This design was run with a modified .lib file in place of the original IHP SG13G2 PDK's. Gate delays, capacitances and power were changed (see the excerpt below), so these are not the results of the original IHP SG13G2. The PDK's .lef, .gds and wire RC files are unchanged.

**src/rtl/mem_access_stage_pkg.sv**
```systemverilog
// Shared definitions for the MEM-stage access unit: bus widths, FSM encoding,
// the timeout load value and the stall-bus position of the MEM stage.
package mem_access_stage_pkg;

    localparam int REG_ADDR_BUS = 5;
    localparam int REG_BUS      = 32;
    localparam int MEM_BUS      = 32;
    localparam int MEM_ADDR_BUS = 32;

    localparam logic [MEM_BUS-1:0] ERR_DATA = 32'hDEAD_BEEF;

    localparam int STALL_IDX_MEM = 4;

    typedef enum logic [1:0] {
        ST_IDLE = 2'b00,
        ST_BUSY = 2'b01,
        ST_DONE = 2'b10
    } mem_state_t;

    // Counter width for a terminal count of TIMEOUT-1; never narrower than one bit.
    function automatic int cnt_width(input int timeout);
        return (timeout > 1) ? $clog2(timeout) : 1;
    endfunction

endpackage

```
**src/rtl/mem_timeout_cnt.sv**
```systemverilog
// BUSY-cycle counter for the data-memory access: cleared at launch, counts
// each un-acknowledged BUSY cycle and flags the last permitted one.
module mem_timeout_cnt
    import mem_access_stage_pkg::*;
#(
    parameter int TIMEOUT = 15
) (
    input  logic clk,
    input  logic rst,
    input  logic i_clr,
    input  logic i_en,
    output logic o_tc
);

    localparam int              W  = cnt_width(TIMEOUT);
    localparam logic [W-1:0]    TC = W'(TIMEOUT - 1);

    logic [W-1:0] r_cnt;

    // Holds at the terminal count; the FSM leaves BUSY on that cycle anyway.
    always_ff @(posedge clk) begin
        if (rst || i_clr)
            r_cnt <= '0;
        else if (i_en && !o_tc)
            r_cnt <= r_cnt + 1'b1;
    end

    assign o_tc = (r_cnt == TC);

endmodule

```
**src/rtl/mem_access_stage.sv**
```systemverilog
// MEM-stage access unit: launches one req/ack transaction per memory
// instruction, stalls the pipeline while it is outstanding, merges load data.
module mem_access_stage
    import mem_access_stage_pkg::*;
#(
    parameter int TIMEOUT = 15
) (
    input  logic                    clk,
    input  logic                    rst,

    input  logic [REG_ADDR_BUS-1:0] i_mem_waddr,
    input  logic                    i_mem_we,
    input  logic [REG_BUS-1:0]      i_mem_wdata,
    input  logic                    i_mem_mre,
    input  logic                    i_mem_mwe,
    input  logic [MEM_BUS-1:0]      i_mem_mwdata,
    input  logic [MEM_ADDR_BUS-1:0] i_mem_maddr,

    output logic                    o_dm_req,
    output logic                    o_dm_we,
    output logic [MEM_ADDR_BUS-1:0] o_dm_addr,
    output logic [MEM_BUS-1:0]      o_dm_wdata,
    input  logic                    i_dm_ack,
    input  logic [MEM_BUS-1:0]      i_dm_rdata,

    output logic                    o_stallreq_mem,

    output logic [REG_ADDR_BUS-1:0] o_wb_waddr,
    output logic                    o_wb_we,
    output logic [REG_BUS-1:0]      o_wb_wdata,

    output logic                    o_dm_err
);

    mem_state_t              r_state;
    logic                    r_dm_req;
    logic                    r_dm_we;
    logic [MEM_ADDR_BUS-1:0] r_dm_addr;
    logic [MEM_BUS-1:0]      r_dm_wdata;
    logic [MEM_BUS-1:0]      r_rdata;
    logic                    r_dm_err;

    logic w_access;
    logic w_launch;
    logic w_busy;
    logic w_tc;
    logic w_stall;

    assign w_access = i_mem_mre | i_mem_mwe;
    assign w_launch = (r_state == ST_IDLE) && w_access;
    assign w_busy   = (r_state == ST_BUSY);

    mem_timeout_cnt #(
        .TIMEOUT (TIMEOUT)
    ) u_timeout_cnt (
        .clk   (clk),
        .rst   (rst),
        .i_clr (w_launch),
        .i_en  (w_busy && !i_dm_ack),
        .o_tc  (w_tc)
    );

    // A store wins when both mre and mwe are set: dm_we simply takes mwe.
    always_ff @(posedge clk) begin
        if (rst) begin
            r_state    <= ST_IDLE;
            r_dm_req   <= 1'b0;
            r_dm_we    <= 1'b0;
            r_dm_addr  <= '0;
            r_dm_wdata <= '0;
            r_rdata    <= '0;
            r_dm_err   <= 1'b0;
        end else begin
            case (r_state)
                ST_IDLE: begin
                    if (w_access) begin
                        r_dm_req   <= 1'b1;
                        r_dm_we    <= i_mem_mwe;
                        r_dm_addr  <= i_mem_maddr;
                        r_dm_wdata <= i_mem_mwdata;
                        r_state    <= ST_BUSY;
                    end
                end
                ST_BUSY: begin
                    if (i_dm_ack) begin
                        r_rdata  <= i_dm_rdata;
                        r_dm_req <= 1'b0;
                        r_state  <= ST_DONE;
                    end else if (w_tc) begin
                        r_rdata  <= ERR_DATA;
                        r_dm_err <= 1'b1;
                        r_dm_req <= 1'b0;
                        r_state  <= ST_DONE;
                    end
                end
                ST_DONE: begin
                    r_state <= ST_IDLE;
                end
                default: begin
                    r_state  <= ST_IDLE;
                    r_dm_req <= 1'b0;
                end
            endcase
        end
    end

    // Stall is gated by rst so a held access does not stall ctrl during reset.
    assign w_stall = !rst && (w_launch || w_busy);

    always_comb begin
        o_wb_waddr = i_mem_waddr;
        o_wb_we    = i_mem_we;
        o_wb_wdata = i_mem_wdata;
        if (w_stall) begin
            o_wb_we    = 1'b0;
            o_wb_wdata = '0;
        end else if ((r_state == ST_DONE) && !r_dm_we) begin
            o_wb_wdata = r_rdata;
        end
    end

    assign o_stallreq_mem = w_stall;
    assign o_dm_req       = r_dm_req;
    assign o_dm_we        = r_dm_we;
    assign o_dm_addr      = r_dm_addr;
    assign o_dm_wdata     = r_dm_wdata;
    assign o_dm_err       = r_dm_err;

endmodule

```
**config.mk**
```make
export PLATFORM = ihp-sg13g2
export DESIGN_NAME = mem_access_stage
export DESIGN_NICKNAME = d
export VERILOG_FILES = /design/src/rtl/mem_access_stage_pkg.sv /design/src/rtl/mem_timeout_cnt.sv /design/src/rtl/mem_access_stage.sv
export SDC_FILE = /design/constraint.sdc
export NUM_CORES = 1
export LEC_CHECK = 0
export ABC_CLOCK_PERIOD_IN_PS = 1900
export BUFFER_PORTS_ARGS = -buffer_cell sg13g2_buf_2
export CAP_MARGIN = 20
export CELL_PAD_IN_SITES_DETAIL_PLACEMENT = 1
export CELL_PAD_IN_SITES_GLOBAL_PLACEMENT = 1
export CORE_ASPECT_RATIO = 0.8
export CORE_MARGIN = 20
export CORE_UTILIZATION = 38
export DETAILED_ROUTE_END_ITERATION = 6
export HOLD_SLACK_MARGIN = 0.02
export LIB_FILES = /design/modified/sg13g2_stdcell_typ_1p20V_25C.lib
export PLACE_DENSITY_LB_ADDON = 0.1
export SETUP_SLACK_MARGIN = 0.15
export SYNTH_ARGS = -nofsm -noshare
export SYNTH_HDL_FRONTEND = slang
export SYNTH_SLANG_ARGS = --single-unit
```
**constraint.sdc**
```tcl
create_clock -name clk -period 1.9 [get_ports clk]
set_input_delay 0.285 -clock clk [delete_from_list [all_inputs] [get_ports clk]]
set_output_delay 0.285 -clock clk [all_outputs]
set_load 0.05 [all_outputs]
```
**ihp-sg13g2_excerpts/config.mk**
```make
# Some lines of ihp-sg13g2/config.mk
# The design's config.mk overrides what is set with ?=.
export DONT_USE_CELLS += \
sg13g2_lgcp_1 \
sg13g2_sighold \
sg13g2_slgcp_1 \
sg13g2_dfrbp_2
export IO_PLACER_V ?= Metal2
export IO_PLACER_H ?= Metal3
export CORE_MARGIN ?= 17.5
export PLACE_DENSITY ?= 0.65
export MIN_ROUTING_LAYER    ?= Metal2
export MAX_ROUTING_LAYER    ?= Metal5
```
**ihp-sg13g2_excerpts/tech.lef**
```lef
# Some lines of ihp-sg13g2/lef/sg13g2_tech.lef
LAYER Metal2
  TYPE ROUTING ;
  DIRECTION VERTICAL ;
  PITCH 0.48 ;
  WIDTH 0.20 ;
END Metal2
LAYER Metal3
  TYPE ROUTING ;
  DIRECTION HORIZONTAL ;
  PITCH 0.42 ;
  WIDTH 0.20 ;
END Metal3
LAYER Metal4
  TYPE ROUTING ;
  DIRECTION VERTICAL ;
  PITCH 0.48 ;
  WIDTH 0.20 ;
END Metal4
LAYER Metal5
  TYPE ROUTING ;
  DIRECTION HORIZONTAL ;
  PITCH 0.42 ;
  WIDTH 0.20 ;
END Metal5
# Some lines of ihp-sg13g2/lef/sg13g2_stdcell.lef
SITE CoreSite
  CLASS CORE ;
  SIZE 0.48 BY 3.78 ;
END CoreSite
```
**ihp-sg13g2_excerpts/setRC.tcl**
```tcl
# Some lines of ihp-sg13g2/setRC.tcl
# kohm/um and pF/um, for estimates until the routed wires are extracted.
set_layer_rc -layer Metal2 -resistance 2.53519E-03 -capacitance 1.69121E-04
set_layer_rc -layer Metal3 -resistance 1.54329E-03 -capacitance 1.82832E-04
set_layer_rc -layer Metal4 -resistance 6.31424E-04 -capacitance 1.66454E-04
set_layer_rc -layer Metal5 -resistance 6.84051E-04 -capacitance 8.57431E-05
set_wire_rc -signal -resistance 2.07259E-03 -capacitance 1.73072E-04
set_wire_rc -clock -resistance 2.48603E-03 -capacitance 1.44812E-04
```
**ihp-sg13g2_excerpts/modified/cells.lib**
```liberty
/* modified .lib: these are not the original PDK's values */
/* An excerpt, not the whole library; the values are the modified ones that the flow read. It holds,
   for a selection of cell families, the type with the most instances after synthesis of the first
   run. Some cells of the worst setup path after synthesis of the first run are included. Delay
   tables are given for some arcs of that path, cut to the rows and columns near its slews and
   loads. The other tables are samples, cut to their first index points. Everything else is left
   out. */
/* /design/modified/sg13g2_stdcell_typ_1p20V_25C.lib (modified) */
library (sg13g2_stdcell_typ_1p20V_25C) {
  delay_model : table_lookup;
  capacitive_load_unit (1,pf);
  leakage_power_unit : "1pW";
  time_unit : "1ns";
  voltage_unit : "1V";
  nom_voltage : 1.2;
  power_lut_template (POWER_7x7ds1) {
    variable_1 : input_transition_time;
    variable_2 : total_output_net_capacitance;
  }
  lu_table_template (TIMING_DELAY_7x7ds1) {
    variable_1 : input_net_transition;
    variable_2 : total_output_net_capacitance;
  }
  power_lut_template (passive_POWER_7x1ds1) {
    variable_1 : input_transition_time;
  }
  cell (sg13g2_a21oi_1) {
    area : 9.072;
    cell_leakage_power : 232.388;
    pin (Y) {
      direction : "output";
      function : "!((A1*A2)+B1)";
      max_capacitance : 0.3;
      timing () {
        related_pin : "A2";
        timing_sense : negative_unate;
        timing_type : combinational;
        cell_rise (TIMING_DELAY_7x7ds1) {
          index_1 ("0.0186, 0.0966");
          index_2 ("0.0234, 0.039, 0.0648");
          values ( \
            "0.270354, 0.401357, 0.618004", \
            "0.318474, 0.449681, 0.666255" \
          );
        }
      }
      internal_power () {
        related_pin : "B1";
        rise_power (POWER_7x7ds1) {
          index_1 ("0.0186, 0.0966, 0.174");
          index_2 ("0.001, 0.0234");
          values ( \
            "0.00335127, 0.00401991", \
            "0.00326244, 0.00364802", \
            "0.00349256, 0.00353362" \
          );
        }
      }
    }
    pin (A1) {
      direction : "input";
      capacitance : 0.0022303;
    }
    pin (A2) {
      direction : "input";
      capacitance : 0.00225662;
    }
    pin (B1) {
      direction : "input";
      capacitance : 0.00212993;
    }
  }
  cell (sg13g2_and2_1) {
    area : 9.072;
    cell_leakage_power : 284.853;
    pin (X) {
      direction : "output";
      function : "(A*B)";
      max_capacitance : 0.3;
      timing () {
        related_pin : "A";
        timing_sense : positive_unate;
        timing_type : combinational;
        cell_rise (TIMING_DELAY_7x7ds1) {
          index_1 ("0.0186, 0.0966, 0.174");
          index_2 ("0.001, 0.0234");
          values ( \
            "0.0609937, 0.124275", \
            "0.0906082, 0.154785", \
            "0.110042, 0.174979" \
          );
        }
      }
    }
    pin (A) {
      direction : "input";
      capacitance : 0.00233916;
    }
    pin (B) {
      direction : "input";
      capacitance : 0.00233323;
    }
  }
  cell (sg13g2_buf_1) {
    area : 7.2576;
    cell_leakage_power : 227.253;
    pin (X) {
      direction : "output";
      function : "A";
      max_capacitance : 0.3;
      timing () {
        related_pin : "A";
        timing_sense : positive_unate;
        timing_type : combinational;
        cell_rise (TIMING_DELAY_7x7ds1) {
          index_1 ("0.0186, 0.0966, 0.174");
          index_2 ("0.001, 0.0234");
          values ( \
            "0.0735573, 0.170666", \
            "0.122802, 0.220857", \
            "0.153606, 0.252753" \
          );
        }
      }
    }
    pin (A) {
      direction : "input";
      capacitance : 0.00192388;
    }
  }
  cell (sg13g2_buf_2) {
    area : 9.072;
    pin (X) {
      direction : "output";
      function : "A";
      max_capacitance : 0.6;
      timing () {
        related_pin : "A";
        timing_sense : positive_unate;
        timing_type : combinational;
        cell_rise (TIMING_DELAY_7x7ds1) {
          index_1 ("0.0186, 0.0966, 0.174");
          index_2 ("0.001, 0.0468, 0.078");
          values ( \
            "0.0829811, 0.186779, 0.251551", \
            "0.138392, 0.24379, 0.308491", \
            "0.174245, 0.281835, 0.346635" \
          );
        }
      }
    }
    pin (A) {
      direction : "input";
      capacitance : 0.00222637;
    }
  }
  cell (sg13g2_dfrbpq_1) {
    area : 48.9888;
    cell_leakage_power : 827.036;
    pin (Q) {
      direction : "output";
      function : "IQ";
      max_capacitance : 0.3;
      timing () {
        related_pin : "CLK";
        timing_sense : non_unate;
        timing_type : rising_edge;
        cell_rise (TIMING_DELAY_7x7ds1) {
          index_1 ("0.0186, 0.0966");
          index_2 ("0.039, 0.0648");
          values ( \
            "0.275467, 0.350212", \
            "0.315259, 0.389632" \
          );
        }
      }
    }
    pin (CLK) {
      direction : "input";
      capacitance : 0.00235423;
      internal_power () {
        rise_power (passive_POWER_7x1ds1) {
          index_1 ("0.0186, 0.0966");
          values ( \
            "0.0167911, 0.016204" \
          );
        }
      }
    }
    pin (D) {
      direction : "input";
      capacitance : 0.00120668;
    }
    pin (RESET_B) {
      direction : "input";
      capacitance : 0.00432366;
    }
    ff (IQ,IQN) {
      clear : "RESET_B'";
      clocked_on : "CLK";
      next_state : "D";
    }
  }
  cell (sg13g2_inv_1) {
    area : 5.4432;
    cell_leakage_power : 113.406;
    pin (Y) {
      direction : "output";
      function : "!(A)";
      max_capacitance : 0.3;
      timing () {
        related_pin : "A";
        timing_sense : negative_unate;
        timing_type : combinational;
        cell_rise (TIMING_DELAY_7x7ds1) {
          index_1 ("0.0186, 0.0966, 0.174");
          index_2 ("0.001, 0.0234");
          values ( \
            "0.0242663, 0.100178", \
            "0.0470034, 0.150307", \
            "0.058362, 0.190015" \
          );
        }
      }
    }
    pin (A) {
      direction : "input";
      capacitance : 0.00223661;
    }
  }
  cell (sg13g2_nand2_1) {
    area : 7.2576;
    cell_leakage_power : 78.8082;
    pin (Y) {
      direction : "output";
      function : "!(A*B)";
      max_capacitance : 0.3;
      timing () {
        related_pin : "B";
        timing_sense : negative_unate;
        timing_type : combinational;
        cell_fall (TIMING_DELAY_7x7ds1) {
          index_1 ("0.0186, 0.0966, 0.174");
          index_2 ("0.001, 0.0234");
          values ( \
            "0.0476828, 0.174318", \
            "0.0811844, 0.224482", \
            "0.100601, 0.267048" \
          );
        }
      }
      internal_power () {
        related_pin : "B";
        rise_power (POWER_7x7ds1) {
          index_1 ("0.0186, 0.0966");
          index_2 ("0.001, 0.0234");
          values ( \
            "0.00182224, 0.00196007", \
            "0.00167973, 0.0018329" \
          );
        }
      }
    }
    pin (A) {
      direction : "input";
      capacitance : 0.00251076;
    }
    pin (B) {
      direction : "input";
      capacitance : 0.00259096;
    }
  }
  cell (sg13g2_nor2_1) {
    area : 7.2576;
    cell_leakage_power : 115.264;
    pin (Y) {
      direction : "output";
      function : "!(A+B)";
      max_capacitance : 0.3;
      timing () {
        related_pin : "A";
        timing_sense : negative_unate;
        timing_type : combinational;
        cell_rise (TIMING_DELAY_7x7ds1) {
          index_1 ("0.0186, 0.0966, 0.174");
          index_2 ("0.001, 0.0234, 0.039");
          values ( \
            "0.0478206, 0.197125, 0.299473", \
            "0.0747961, 0.232606, 0.335298", \
            "0.0894535, 0.263563, 0.367566" \
          );
        }
      }
    }
    pin (A) {
      direction : "input";
      capacitance : 0.00297987;
    }
    pin (B) {
      direction : "input";
      capacitance : 0.00286068;
    }
  }
  cell (sg13g2_o21ai_1) {
    area : 9.072;
    cell_leakage_power : 202.624;
    pin (Y) {
      direction : "output";
      function : "!((A1+A2)*B1)";
      max_capacitance : 0.3;
      timing () {
        related_pin : "A1";
        timing_sense : negative_unate;
        timing_type : combinational;
        cell_rise (TIMING_DELAY_7x7ds1) {
          index_1 ("0.0186, 0.0966");
          index_2 ("0.001, 0.0234, 0.039");
          values ( \
            "0.0922413, 0.308605, 0.456758", \
            "0.131581, 0.353324, 0.501867" \
          );
        }
      }
    }
    pin (A1) {
      direction : "input";
      capacitance : 0.00286582;
    }
    pin (A2) {
      direction : "input";
      capacitance : 0.00283951;
    }
    pin (B1) {
      direction : "input";
      capacitance : 0.00272819;
    }
  }
  cell (sg13g2_or3_2) {
    area : 14.5152;
    cell_leakage_power : 325.435;
    pin (X) {
      direction : "output";
      function : "(A+B+C)";
      max_capacitance : 0.6;
      timing () {
        related_pin : "A";
        timing_sense : positive_unate;
        timing_type : combinational;
        cell_rise (TIMING_DELAY_7x7ds1) {
          index_1 ("0.174, 0.3294");
          index_2 ("0.001, 0.0468, 0.078");
          values ( \
            "0.219925, 0.332221, 0.396421", \
            "0.288067, 0.407156, 0.47122" \
          );
        }
      }
    }
    pin (A) {
      direction : "input";
      capacitance : 0.00201684;
    }
    pin (B) {
      direction : "input";
      capacitance : 0.0019668;
    }
    pin (C) {
      direction : "input";
      capacitance : 0.00186943;
    }
  }
  cell (sg13g2_tiehi) {
    area : 7.2576;
    cell_leakage_power : 121.939;
    pin (L_HI) {
      direction : "output";
      function : "1";
    }
  }
  cell (sg13g2_xnor2_1) {
    area : 14.5152;
    cell_leakage_power : 333.052;
    pin (Y) {
      direction : "output";
      function : "!(A^B)";
      max_capacitance : 0.3;
      timing () {
        related_pin : "A";
        timing_sense : non_unate;
        timing_type : combinational;
        cell_rise (TIMING_DELAY_7x7ds1) {
          index_1 ("0.0186, 0.0966, 0.174");
          index_2 ("0.001, 0.0234");
          values ( \
            "0.0750666, 0.257253", \
            "0.113074, 0.301645", \
            "0.136685, 0.339986" \
          );
        }
      }
    }
    pin (A) {
      direction : "input";
      capacitance : 0.00550935;
    }
    pin (B) {
      direction : "input";
      capacitance : 0.00498654;
    }
  }
}
```
(results with the modified .lib)
; Word-level counts from Yosys, hierarchy flattened
; Cells that the tools add are included.
[word_totals]
output_inout_bits = 106
register_bits = 105
input_bits = 139
elab_cells = 48
[classes]
n_mux = 13
n_addsub = 1
reduce_logical = 18
eq_ne = 5
bitwise_logic = 3
[ops]
columns = cell, count
row1 = 32-bit 2-to-1 mux, 4
row2 = 2-bit 2-to-1 mux, 3
row3 = 2-bit AND reduction, 3
row4 = 3-bit AND reduction, 2
row5 = 1-bit logical AND, 5
row6 = 4-bit by 1-bit adder with 4-bit output (second input constant), 1
row7 = 4-bit equality test (second input constant), 1
row8 = 1-bit zero test, 4
row9 = 1-bit 2-to-1 mux, 4
row10 = 2-bit one-hot mux with 2 select lines, 1
row11 = 3-bit by 2-bit != test with 1-bit output (second input constant), 1
row12 = 1-bit one-hot mux with 3 select lines, 1
row13 = 2-bit by 1-bit equality test with 1-bit output (second input constant), 1
row14 = 2-bit equality test (second input constant), 1
row15 = 2-bit zero test, 1
row16 = 1-bit logical OR, 2
row17 = 2-bit != test (second input constant), 1
row18 = 1-bit inverter, 2
row19 = 2-bit nonzero test, 1
row20 = 1-bit bitwise OR, 1

; Longest topological paths before layout
; Gate-level depths: netlist of the first run.
[logic_depth]
depth_word = 5
depth_mapped = 8
mapped_depth_nobuf = 4

; Cells and area by module
; From an unflattened synthesis of the first run, not the netlist that was laid out.
[unflattened]
hier_cells = 613
hier_area_um2 = 10358.4
[by_module_without_submodules]
columns = module, seq_area_each_um2, n_inst, area_per_inst_um2, cells_per_inst
row1 = mem_access_stage, 4947.9, 1, 10004.6, 595
row2 = mem_timeout_cnt, 196.0, 1, 353.8, 18

; Least setup slack after synthesis of the first run
; Ideal clock, no wire load.
[synth_path]
kind = reg2out
startpoint = register r_dm_we (netlist: o_dm_we)
endpoint = output o_wb_wdata[10]
arrival_time_ns = 1.518
stages_incl_launch_ff = 6
path_buffers = 2
slack_ns = 0.097
t_required_ns = 1.615
cell_sequence = dfrbpq_1 > or3_2 > buf_1 > buf_2 > nand2_1 > a21oi_1
[synth_between]
elab_chain_len = 4
[synth_lines]
columns = item, line_no
row1 = "start, declared", mem_access_stage.sv:37  ; logic r_dm_we;
row2 = "start signal, assigned", mem_access_stage.sv:78  ; r_dm_we <= i_mem_mwe;
row3 = 1-bit zero test, mem_access_stage.sv:117  ; end else if ((r_state == ST_DONE) && !r_dm_we) begin
row4 = 1-bit logical AND, mem_access_stage.sv:117
row5 = 32-bit 2-to-1 mux, mem_access_stage.sv:117
row6 = 32-bit 2-to-1 mux, mem_access_stage.sv:114  ; if (w_stall) begin
row7 = "end, declared", mem_access_stage.sv:30  ; output logic [REG_BUS-1:0] o_wb_wdata,
; Every way passes these cells.

; Worst setup path in the final report of the first run
[layout_path]
startpoint = register r_state[0]
endpoint = output o_wb_wdata[20]
[layout_between]
elab_chain_len = 5
elab_cells_between_ends = 9
classes_between = eq/ne: 2 / mux: 2 / reduce/logical: 5
[layout_lines]
columns = item, line_no
row1 = "start, declared", mem_access_stage.sv:35  ; mem_state_t r_state;
row2 = "start signal, assigned", mem_access_stage.sv:66  ; r_state <= ST_IDLE;
row3 = "start signal, assigned", mem_access_stage.sv:81  ; r_state <= ST_BUSY;
row4 = "start signal, assigned", mem_access_stage.sv:88  ; r_state <= ST_DONE;
row5 = 2-bit zero test, mem_access_stage.sv:50  ; assign w_launch = (r_state == ST_IDLE) && w_access;
row6 = 1-bit logical AND, mem_access_stage.sv:50
row7 = 1-bit logical OR, mem_access_stage.sv:108  ; assign w_stall = !rst && (w_launch || w_busy);
row8 = 1-bit logical AND, mem_access_stage.sv:108
row9 = 32-bit 2-to-1 mux (*), mem_access_stage.sv:114
; Mark *: on every way between the ends. The rest lies on a longest branch, timed or not.

; The excerpt's cells in the synthesized netlist of the first run
[synth_cells_by_type]
columns = cell, count, area_um2
row1 = nand2_1, 204, 1480.6
row2 = a21oi_1, 108, 979.8
row3 = dfrbpq_1, 105, 5143.8
row4 = nor2_1, 33, 239.5
row5 = buf_1, 22, 159.7
row6 = buf_2, 9, 81.6
row7 = inv_1, 5, 27.2
row8 = xnor2_1, 3, 43.5
row9 = or3_2, 1, 14.5
row10 = and2_1, 1, 9.1
row11 = o21ai_1, 1, 9.1
row12 = tiehi, 1, 7.3
row13 = other types (14), 99, 1355.3
row14 = all cells, 592, 9551.0

; Worst setup path after synthesis of the first run, arc by arc
; Ideal clock, no wire load.
[synth_path_start]
kind = reg2out
launch_clk_at_ns = 0.0000
[synth_path_arcs]
columns = cell, arc, edge_in_out, in_slew_ns, fanout, load_cap_pF, cell_delay_ns, t_out_ns
row1 = dfrbpq_1, CLK to Q, rise to rise, 0.0000, 4, 0.0599, 0.3266, 0.3266
row2 = or3_2, A to X, rise to rise, 0.2593, 1, 0.0020, 0.2597, 0.5863
row3 = buf_1, A to X, rise to rise, 0.0442, 5, 0.0122, 0.1383, 0.7246
row4 = buf_2, A to X, rise to rise, 0.0884, 10, 0.0269, 0.1922, 0.9168
row5 = nand2_1, B to Y, rise to fall, 0.0992, 1, 0.0022, 0.0897, 1.0065
row6 = a21oi_1, A2 to Y, fall to rise, 0.0472, 1, 0.0500, 0.5114, 1.5179
[synth_capture]
arrival_time_ns = 1.5179
t_required_ns = 1.6150
slack_ns = 0.0971

(results with the modified .lib)
==> metrics.txt, run 1 <==
pwr dens 580.5 mW/mm^2; share of cells above drive strength 1 0.4014; drt first pass iters 4; Final Hold Fails 0; dpl hpwl 22760 um; MaxCap Viol Count 0; Clock Latency Late Sink 430 ps; compound-gate portion of the synthesized area 0.1062; # Taps 0; CTS max path bufs 2; Via density 5.182; Top-Level Pins 245; Core Area 0.02404 mm^2; routed vias 5125; number of global-route vias before repair 5712; R2R Setup Slk 300 ps; Die Y 181.8 um; DRC 0; # diodes 0; max-fanout violation count 1; hold_sp i_mem_maddr[6]; Crit. Startpoint r_state[0]; Post-Syn Instances 592; CTS Hold Bufs 0; worst min-delay path class input port to flop; Pleak 1.225 uW; WHS 84.33 ps; xor/xnor cell area share of the yosys netlist 0.004559; synth top area cells dfrbpq_1 (54%), nand2_1 (16%), a21oi_1 (10%); CTS tree built; CTS sink count 105; main combinational cell family by area after synthesis simple AND/OR/NAND/NOR gates; GRT Total Usage 0.09523; CTS root buffer buf_8; post-route setup TNS -149.9 ps; initial core utilization 0.3973; VDD IR max 0.02335 V; relative slew slack 0.8715; routability congestion estimate 0.6147; Cell variety after synth 26; CP max FO 8; critical path capture point type output pin; Layout Nets 1123; Ys Warns 1; Fmax achieved 515.8 MHz; number of antenna violations at the first check in global routing 0; Die Area 0.03950 mm^2; R2R Path Start r_state[0]; Area Overhead vs Synth 50.48%; GR Overflow Total 0; CP Data Arrival Time 1650 ps; Critical Path Start Type flop; Num CTS Buffers 17; CTS H-Tree Depth 4; mux share of post-synthesis cell area 0; max-slew violation count 0; drt wl/cell 28.70 um; Mapped Area 0.009551 mm^2; WS Path Type flop to output pin; synthesis-stage register bit count 105; setup ws final -38.84 ps; Rows 36; Worst Clk Skew 2.977 ps; status finished, violations left; Worst-Margin Slew 322.3 ps; IO buf count 234; post-synth top area share 0.5386; WP data required 1620 ps; largest net degree at the start of global routing 17; register area share after synthesis 0.5386; failing checks max-fanout violations, negative setup slack; final wirelength 28380 um; final design utilization 0.5979; Avg Inst Size Synth 16.13 um^2; cell taking the most area after synthesis dfrbpq_1; fin crit period 1939 ps; RSZ-0062 raised after global routing true; Final setup viols 12; Final period util 1.020; DRT iter0 DRCs 201; simple-gate portion of the synthesized area 0.2720; Reg clk slew, reported paths 50 ps; DRT antenna net count 0; first-pass GRT wire length 42360 um; Chip Width 217.3 um
-- Yosys cell counts (all sizes together) --
master,count
a21oi,108
a221oi,1
a22oi,1
and2,1
buf,54
dfrbpq,105
dlygate4sd2,1
inv,5
nand2,204
nand2b,4
nand3,9
nand4,1
nor2,33
nor2b,3
nor3,54
nor4,1
o21ai,1
or3,1
or4,1
tiehi,1
xnor2,3
-- per-stage QoR --
step                total power (uW)  worst slack (ps)  cells  instance area (um^2)
floorplan                       5568             97.11    696                 10410
global placement                5859             113.1    950                 12380
detailed placement              5889             99.64    950                 12380
CTS                             8360            -52.03    984                 14210
global route                    8554            -146.2    989                 14370
finish                          8343            -38.84    989                 14370
-- flip-flops by register name, summed over array words and instances (netlist names) --
signal               count
r_state                  2
u_timeout_cnt.r_cnt      4
o_dm_we                  1
o_dm_wdata              32
o_dm_req                 1
o_dm_addr               32
r_rdata                 32
o_dm_err                 1
-- kinds of logic after synthesis --
family / count (synthesis)
AO/OA/AOI/OAI: 111
flip-flops: 105
buffers and inverters: 60
AND/OR/NAND/NOR: 312
other: 1
XOR/XNOR: 3
-- metal layers --
layer | vias to the layer above | routed length (um) | track usage
Metal1 | 2705 | - | -
Metal2 | 2366 | 16120 | 0.2506
Metal3 | 51 | 11830 | 0.1425
Metal4 | 3 | 421 | 0.0001118
Metal5 | - | 10 | 0
-- power breakdown --
group	total, uW	switching, uW	internal, uW
Sequential	4880	54.4	4820
Clock	2320	570	1750
Combinational	1150	616	531
Total	8340	1240	7100
-- worst paths after layout --
| check | end | depth (start not counted) |
|---|---|---|
| max | o_wb_wdata[20] | 5 |
| min | o_dm_addr[6] | 3 |
| max reg2reg | r_rdata[3] | 7 |
| min reg2reg | o_dm_err | 2 |
-- placed cells by master, fill, tap and decap left out, drive strengths merged --
master / Yosys / layout
nand3: 9 / 9
a21oi: 108 / 108
and2: 1 / 1
tiehi: 1 / 105
nor4: 1 / 1
a221oi: 1 / 1
nand2: 204 / 204
dfrbpq: 105 / 105
nand2b: 4 / 4
o21ai: 1 / 1
nor2b: 3 / 3
nor3: 54 / 54
xnor2: 3 / 3
nand4: 1 / 1
inv: 5 / 12
nor2: 33 / 33
or4: 1 / 1
buf: 54 / 341
a22oi: 1 / 1
or3: 1 / 1
-- what timing repair did --
item                                    CTS  global route
pin swaps                                63            28
endpoints found under the setup margin   34           110
resized for setup                       160            27
setup buffers                            10             5
-- area by class of cell --
| type | count | area [um^2] |
|---|---|---|
| fill | 1624 | 9665 |
| multi-input combinational | 426 | 3993 |
| tie | 105 | 762.0 |
| clock inverter | 7 | 38.10 |
| inverter | 5 | 32.66 |
| clock buffer | 17 | 749.3 |
| timing repair buffer | 324 | 3647 |
| sequential | 105 | 5149 |
-- critical path, stage by stage (launching register included) --
cell and delay [ps]:
dfrbpq_2 220, or3_2 440, buf_8 220, nand2_2 50, a21oi_2 110, buf_8 180
No activity file was read; power rests on OpenSTA's default activity.
==> run 2, diff against run 1 <==
- CORE_UTILIZATION: 38 -> 39
- PLACE_DENSITY: unset -> 0.84
- PLACE_DENSITY_LB_ADDON: 0.1 -> unset
- SYNTH_HIERARCHICAL: unset -> 1
(results with the modified .lib)
==> metrics.txt, run 2 <==
CTS Hold Bufs 0; number of antenna violations at the first check in global routing 0; Core Area 0.02544 mm^2; Post-Syn Instances 613; worst-path cell chain nand2b_2, buf_8, buf_16, o21ai_1, a21oi_2, buf_8; Top-Level Pins 245; drt wl/cell 33.39 um; CTS sink count 105; Chip Width 222.2 um; max-fanout violation count 1; fill count 1711; routed vias 6248; first-pass GRT wire length 45190 um; IO buf count 234; Pwr Total 8587 uW; count leader, synth a21oi_1; GRT Total Usage 0.09667; Die Area 0.04128 mm^2; Ys Warns 4; CTS root buffer buf_8; Via density 6.043; main combinational cell family by area after synthesis compound AO/OA/AOI/OAI gates; Post-synth top cells a21oi_1 (123), dfrbpq_1 (105), o21ai_1 (104); simple-gate portion of the synthesized area 0.1620; cell taking the most area after synthesis dfrbpq_1; max-slew violation count 0; Reg clk slew, reported paths 50 ps; initial core utilization 0.4071; Non-Filler Instances 1034; final wirelength 34520 um; xor/xnor cell area share of the yosys netlist 0.005605; drt first pass iters 5; Worst Clk Skew 7.363 ps; Top FF cell, synth dfrbpq_1; RSZ-0062 raised after global routing true; CP dominant cell by count buf_8; WP data required 1620 ps; relative slew slack 0.8694; DRT iter0 DRCs 384; largest net degree at the start of global routing 17; failing checks max-fanout violations, negative setup slack; most frequent cells in the layout buf_2 (227), tiehi (105), o21ai_1 (104); CTS max path bufs 2; Layout Nets 1168; MaxCap Viol Count 0; Avg Inst Size Synth 16.90 um^2; pwr dens 564.6 mW/mm^2; # placed instances 995; # diodes 0; CP max FO 8; WS Path Type flop to output pin; DRT antenna net count 0; Critical Path Start Type flop; Final setup viols 31; Clock Latency Late Sink 430 ps; number of global-route vias before repair 6347; synthesis-stage register bit count 105; status finished, violations left; Worst-Margin Slew 327.5 ps; Area Overhead vs Synth 46.84%; routability congestion estimate 0.5537; post-synth top area share 0.4966; worst min-delay path class input port to flop; slowest stage delay, CP 210 ps; Final period util 1.057; CTS H-Tree Depth 4; Cell variety after synth 32; VDD IR max 0.007039 V; Fmax achieved 497.8 MHz; register area share after synthesis 0.4966; share of cells above drive strength 1 0.3433; Final Hold Fails 0; Die Y 185.8 um; fin crit period 2009 ps; most common cell after layout, fill and taps aside buf_2; mux share of post-synthesis cell area 0; Pleak 1.323 uW; synth top area cells dfrbpq_1 (50%), a21oi_1 (11%), o21ai_1 (9.1%); setup ws final -108.7 ps; # Taps 0; DRC 0; critical path capture point type output pin; Num CTS Buffers 17; Mapped Area 0.01036 mm^2; compound-gate portion of the synthesized area 0.2126; CP Data Arrival Time 1720 ps; dpl hpwl 24150 um; GR Overflow Total 0; Rows 37; slowest CP cell dfrbpq_2; CTS tree built
-- run 2: cell count changes after synthesis, moves of 8 or more --
cell and delta:
a21oi_2 +8, nor3_2 -20, nand3_1 +64, o21ai_1 +103
nand4_1 +32, buf_2 +14, buf_8 +13, a21oi_1 +15
nand2_1 -201
-- run 2: what timing repair did --
item | in CTS | in global routing
gates resized for setup | 95 | 99
setup endpoints to repair | 33 | 62
setup buffers | 4 | 11
pin swaps | 7 | 35
-- run 2: per-stage QoR --
stage                     setup TNS, ps  hold slack, ps  instance area, um^2  utilization  setup slack (ps)
after floorplan                       0           296.5                11110            -             202.5
after global placement                0           308.8                12940       0.5086             171.5
after detailed placement              0           316.2                12940       0.5086             146.5
after CTS                        -518.4           60.92                14290       0.5617            -62.82
after global routing              -3660           74.36                15210       0.5978            -202.4
final                             -1285           93.13                15210       0.5978            -108.7
-- run 2: logic make-up (layout without fill, tap and decap cells) --
logic type,Yosys count,in the layout
AO/OA/AOI/OAI,237,237
XOR/XNOR,4,4
buffers and inverters,86,404
flip-flops,105,105
other,2,105
AND/OR/NAND/NOR,179,179
-- run 2: where the power goes --
group	internal (uW)	switching, uW
combinational	637	722
clock	1750	602
sequential	4820	56.8
total	7200	1380
-- run 2: area by class of cell --
class	count	area, um^2	area share
Timing Repair Buffer	374	4411	0.2900
Inverter	6	47.17	0.003102
Multi-Input combinational cell	420	4053	0.2665
Tie cell	105	762.0	0.05010
Sequential cell	105	5149	0.3385
Clock inverter	7	38.10	0.002505
Clock buffer	17	749.3	0.04927
-- run 2: final timing paths --
check                           depth (start not counted)  slack (ps)          start            end
worst min register to register                          2         330    r_rdata[26]    r_rdata[26]
worst min-delay path                                    3          90  i_dm_rdata[7]     r_rdata[7]
worst max register to register                          6         200     r_state[1]    r_rdata[29]
worst max-delay path                                    6        -110        o_dm_we  o_wb_wdata[2]
-- run 2: per-layer routing --
layer | vias to the layer above | track usage | wire [um]
Metal1 | 3019 | - | -
Metal3 | 195 | 0.1469 | 13480
Metal2 | 3034 | 0.2515 | 19860
Metal4 | 0 | 0 | 1185
Metal5 | - | 0 | 0
-- run 2: critical path, delay by kind of cell (launching register included) --
family | cells | cell delay (ps)
flip-flops | 1 | 210
AND/OR/NAND/NOR | 1 | 190
AO/OA/AOI/OAI | 2 | 370
buffers and inverters | 3 | 510
==> run 3, diff against run 2 <==
- SKIP_CTS_REPAIR_TIMING: unset -> 1
(results with the modified .lib)
==> metrics.txt, run 3 (synthesized netlist as in run 2, its figures left out) <==
status finished, violations left; failing checks max-fanout violations, negative setup slack; Worst Clk Skew 3.534 ps; Reg clk slew, reported paths 50 ps; CP Data Arrival Time 1660 ps; pwr dens 575.4 mW/mm^2; Num CTS Buffers 17; max-fanout violation count 1; fin crit period 1942 ps; largest net degree at the start of global routing 17; most common cell after layout, fill and taps aside buf_2; r2r endpoint r_rdata[30]; R2R Setup Slk 230 ps; Chip Width 222.2 um; pre-CTS setup slack 146.5 ps; share of cells above drive strength 1 0.3288; Core Area 0.02544 mm^2; DRC 0; CTS max path bufs 2; WS Path Type flop to output pin; number of antenna violations at the first check in global routing 0; DRT iter0 DRCs 327; worst hold stages 3; critical path capture point type output pin; CTS sink count 105; Via density 5.854; # diodes 0; design area 0.01468 mm^2; setup ws final -42.25 ps; DP Area 0.01294 mm^2; R2R depth 6; Die Area 0.04128 mm^2; drt first pass iters 4; Worst-Margin Slew 311.4 ps; CTS root buffer buf_8; CTS H-Tree Depth 4; Fmax achieved 514.9 MHz; Final period util 1.022; routed vias 6000; RSZ-0062 raised after global routing true; hold endpoint r_rdata[19]; Final setup viols 9; Top-Level Pins 245; VDD IR max 0.006783 V; Die Y 185.8 um; WP data required 1620 ps; MaxCap Viol Count 0; relative slew slack 0.8758; number of global-route vias before repair 6250; R2R Path Start r_state[0]; Layout Nets 1159; routability congestion estimate 0.5537; max-slew violation count 0; Pleak 1.356 uW; dpl hpwl 24150 um; drt wl/cell 30.94 um; initial core utilization 0.4071; Critical Path Start Type flop; CTS tree built; hold_sp i_dm_rdata[19]; Clock Latency Late Sink 430 ps; most frequent cells in the layout buf_2 (228), a21oi_1 (107), tiehi (105); Rows 37; GRT Total Usage 0.09186; # Taps 0; first-pass GRT wire length 43220 um; Area Overhead vs Synth 41.69%; DRT antenna net count 0; CP max FO 8; Final Hold Fails 0; final wirelength 31720 um; GR Overflow Total 0; worst min-delay path class input port to flop; IO buf count 234
[run 3: how the worst max path moves through the flow]
stage                          start              to  slack [ps]
after floorplan              o_dm_we  o_wb_wdata[22]         200
after global placement     i_mem_mwe   o_dm_wdata[5]         170
after detailed placement  r_state[0]  o_wb_wdata[15]         150
after CTS                 r_state[0]  o_wb_wdata[15]        -340
after global routing      r_state[1]  o_wb_wdata[15]        -190
final                     r_state[1]  o_wb_wdata[23]         -40
[run 3: worst max-delay path, stage by stage, from the launching register on]
cell and delay, ps:
dfrbpq_2 260, nand2b_2 120, buf_8 160, buf_2 150
o21ai_1 190, a21oi_2 160, buf_8 180
[run 3: metrics by stage]
| step | cells | setup TNS [ps] | hold WS (ps) | utilization | power (uW) |
|---|---|---|---|---|---|
| 2_1_floorplan | 716 | 0 | 296.5 | - | 5679 |
| 3_3_place_gp | 995 | 0 | 308.8 | 0.5086 | 5953 |
| 3_5_place_dp | 995 | 0 | 316.2 | 0.5086 | 5977 |
| 4_1_cts | 1019 | -8026 | 60.92 | 0.5395 | 8292 |
| 5_1_grt | 1025 | -3036 | 65.31 | 0.5768 | 8648 |
| 6_report | 1025 | -207.5 | 91.81 | 0.5768 | 8445 |
[run 3: final cells by class]
cell class                      instances  area, um^2
Sequential cell                       105        5149
Clock inverter                          7       38.10
Inverter                                6       39.92
Fill cell                            1762       10770
Timing Repair Buffer                  365        3912
Tie cell                              105       762.0
Clock buffer                           17       749.3
Multi-Input combinational cell        420        4026
[run 3: power breakdown]
group / switching, uW / total (uW) / internal [uW]
registers: 54.5 / 4870 / 4820
clock network: 578 / 2330 / 1750
logic: 690 / 1240 / 553
total: 1320 / 8440 / 7120
[run 3: metal layers]
metal / routed length (um) / vias to the layer above / global-route usage
Metal3: 13060 / 124 / 0.1444
Metal4: 738 / 0 / 0
Metal5: 0 / - / 0
Metal2: 17920 / 2876 / 0.2328
Metal1: - / 3000 / -
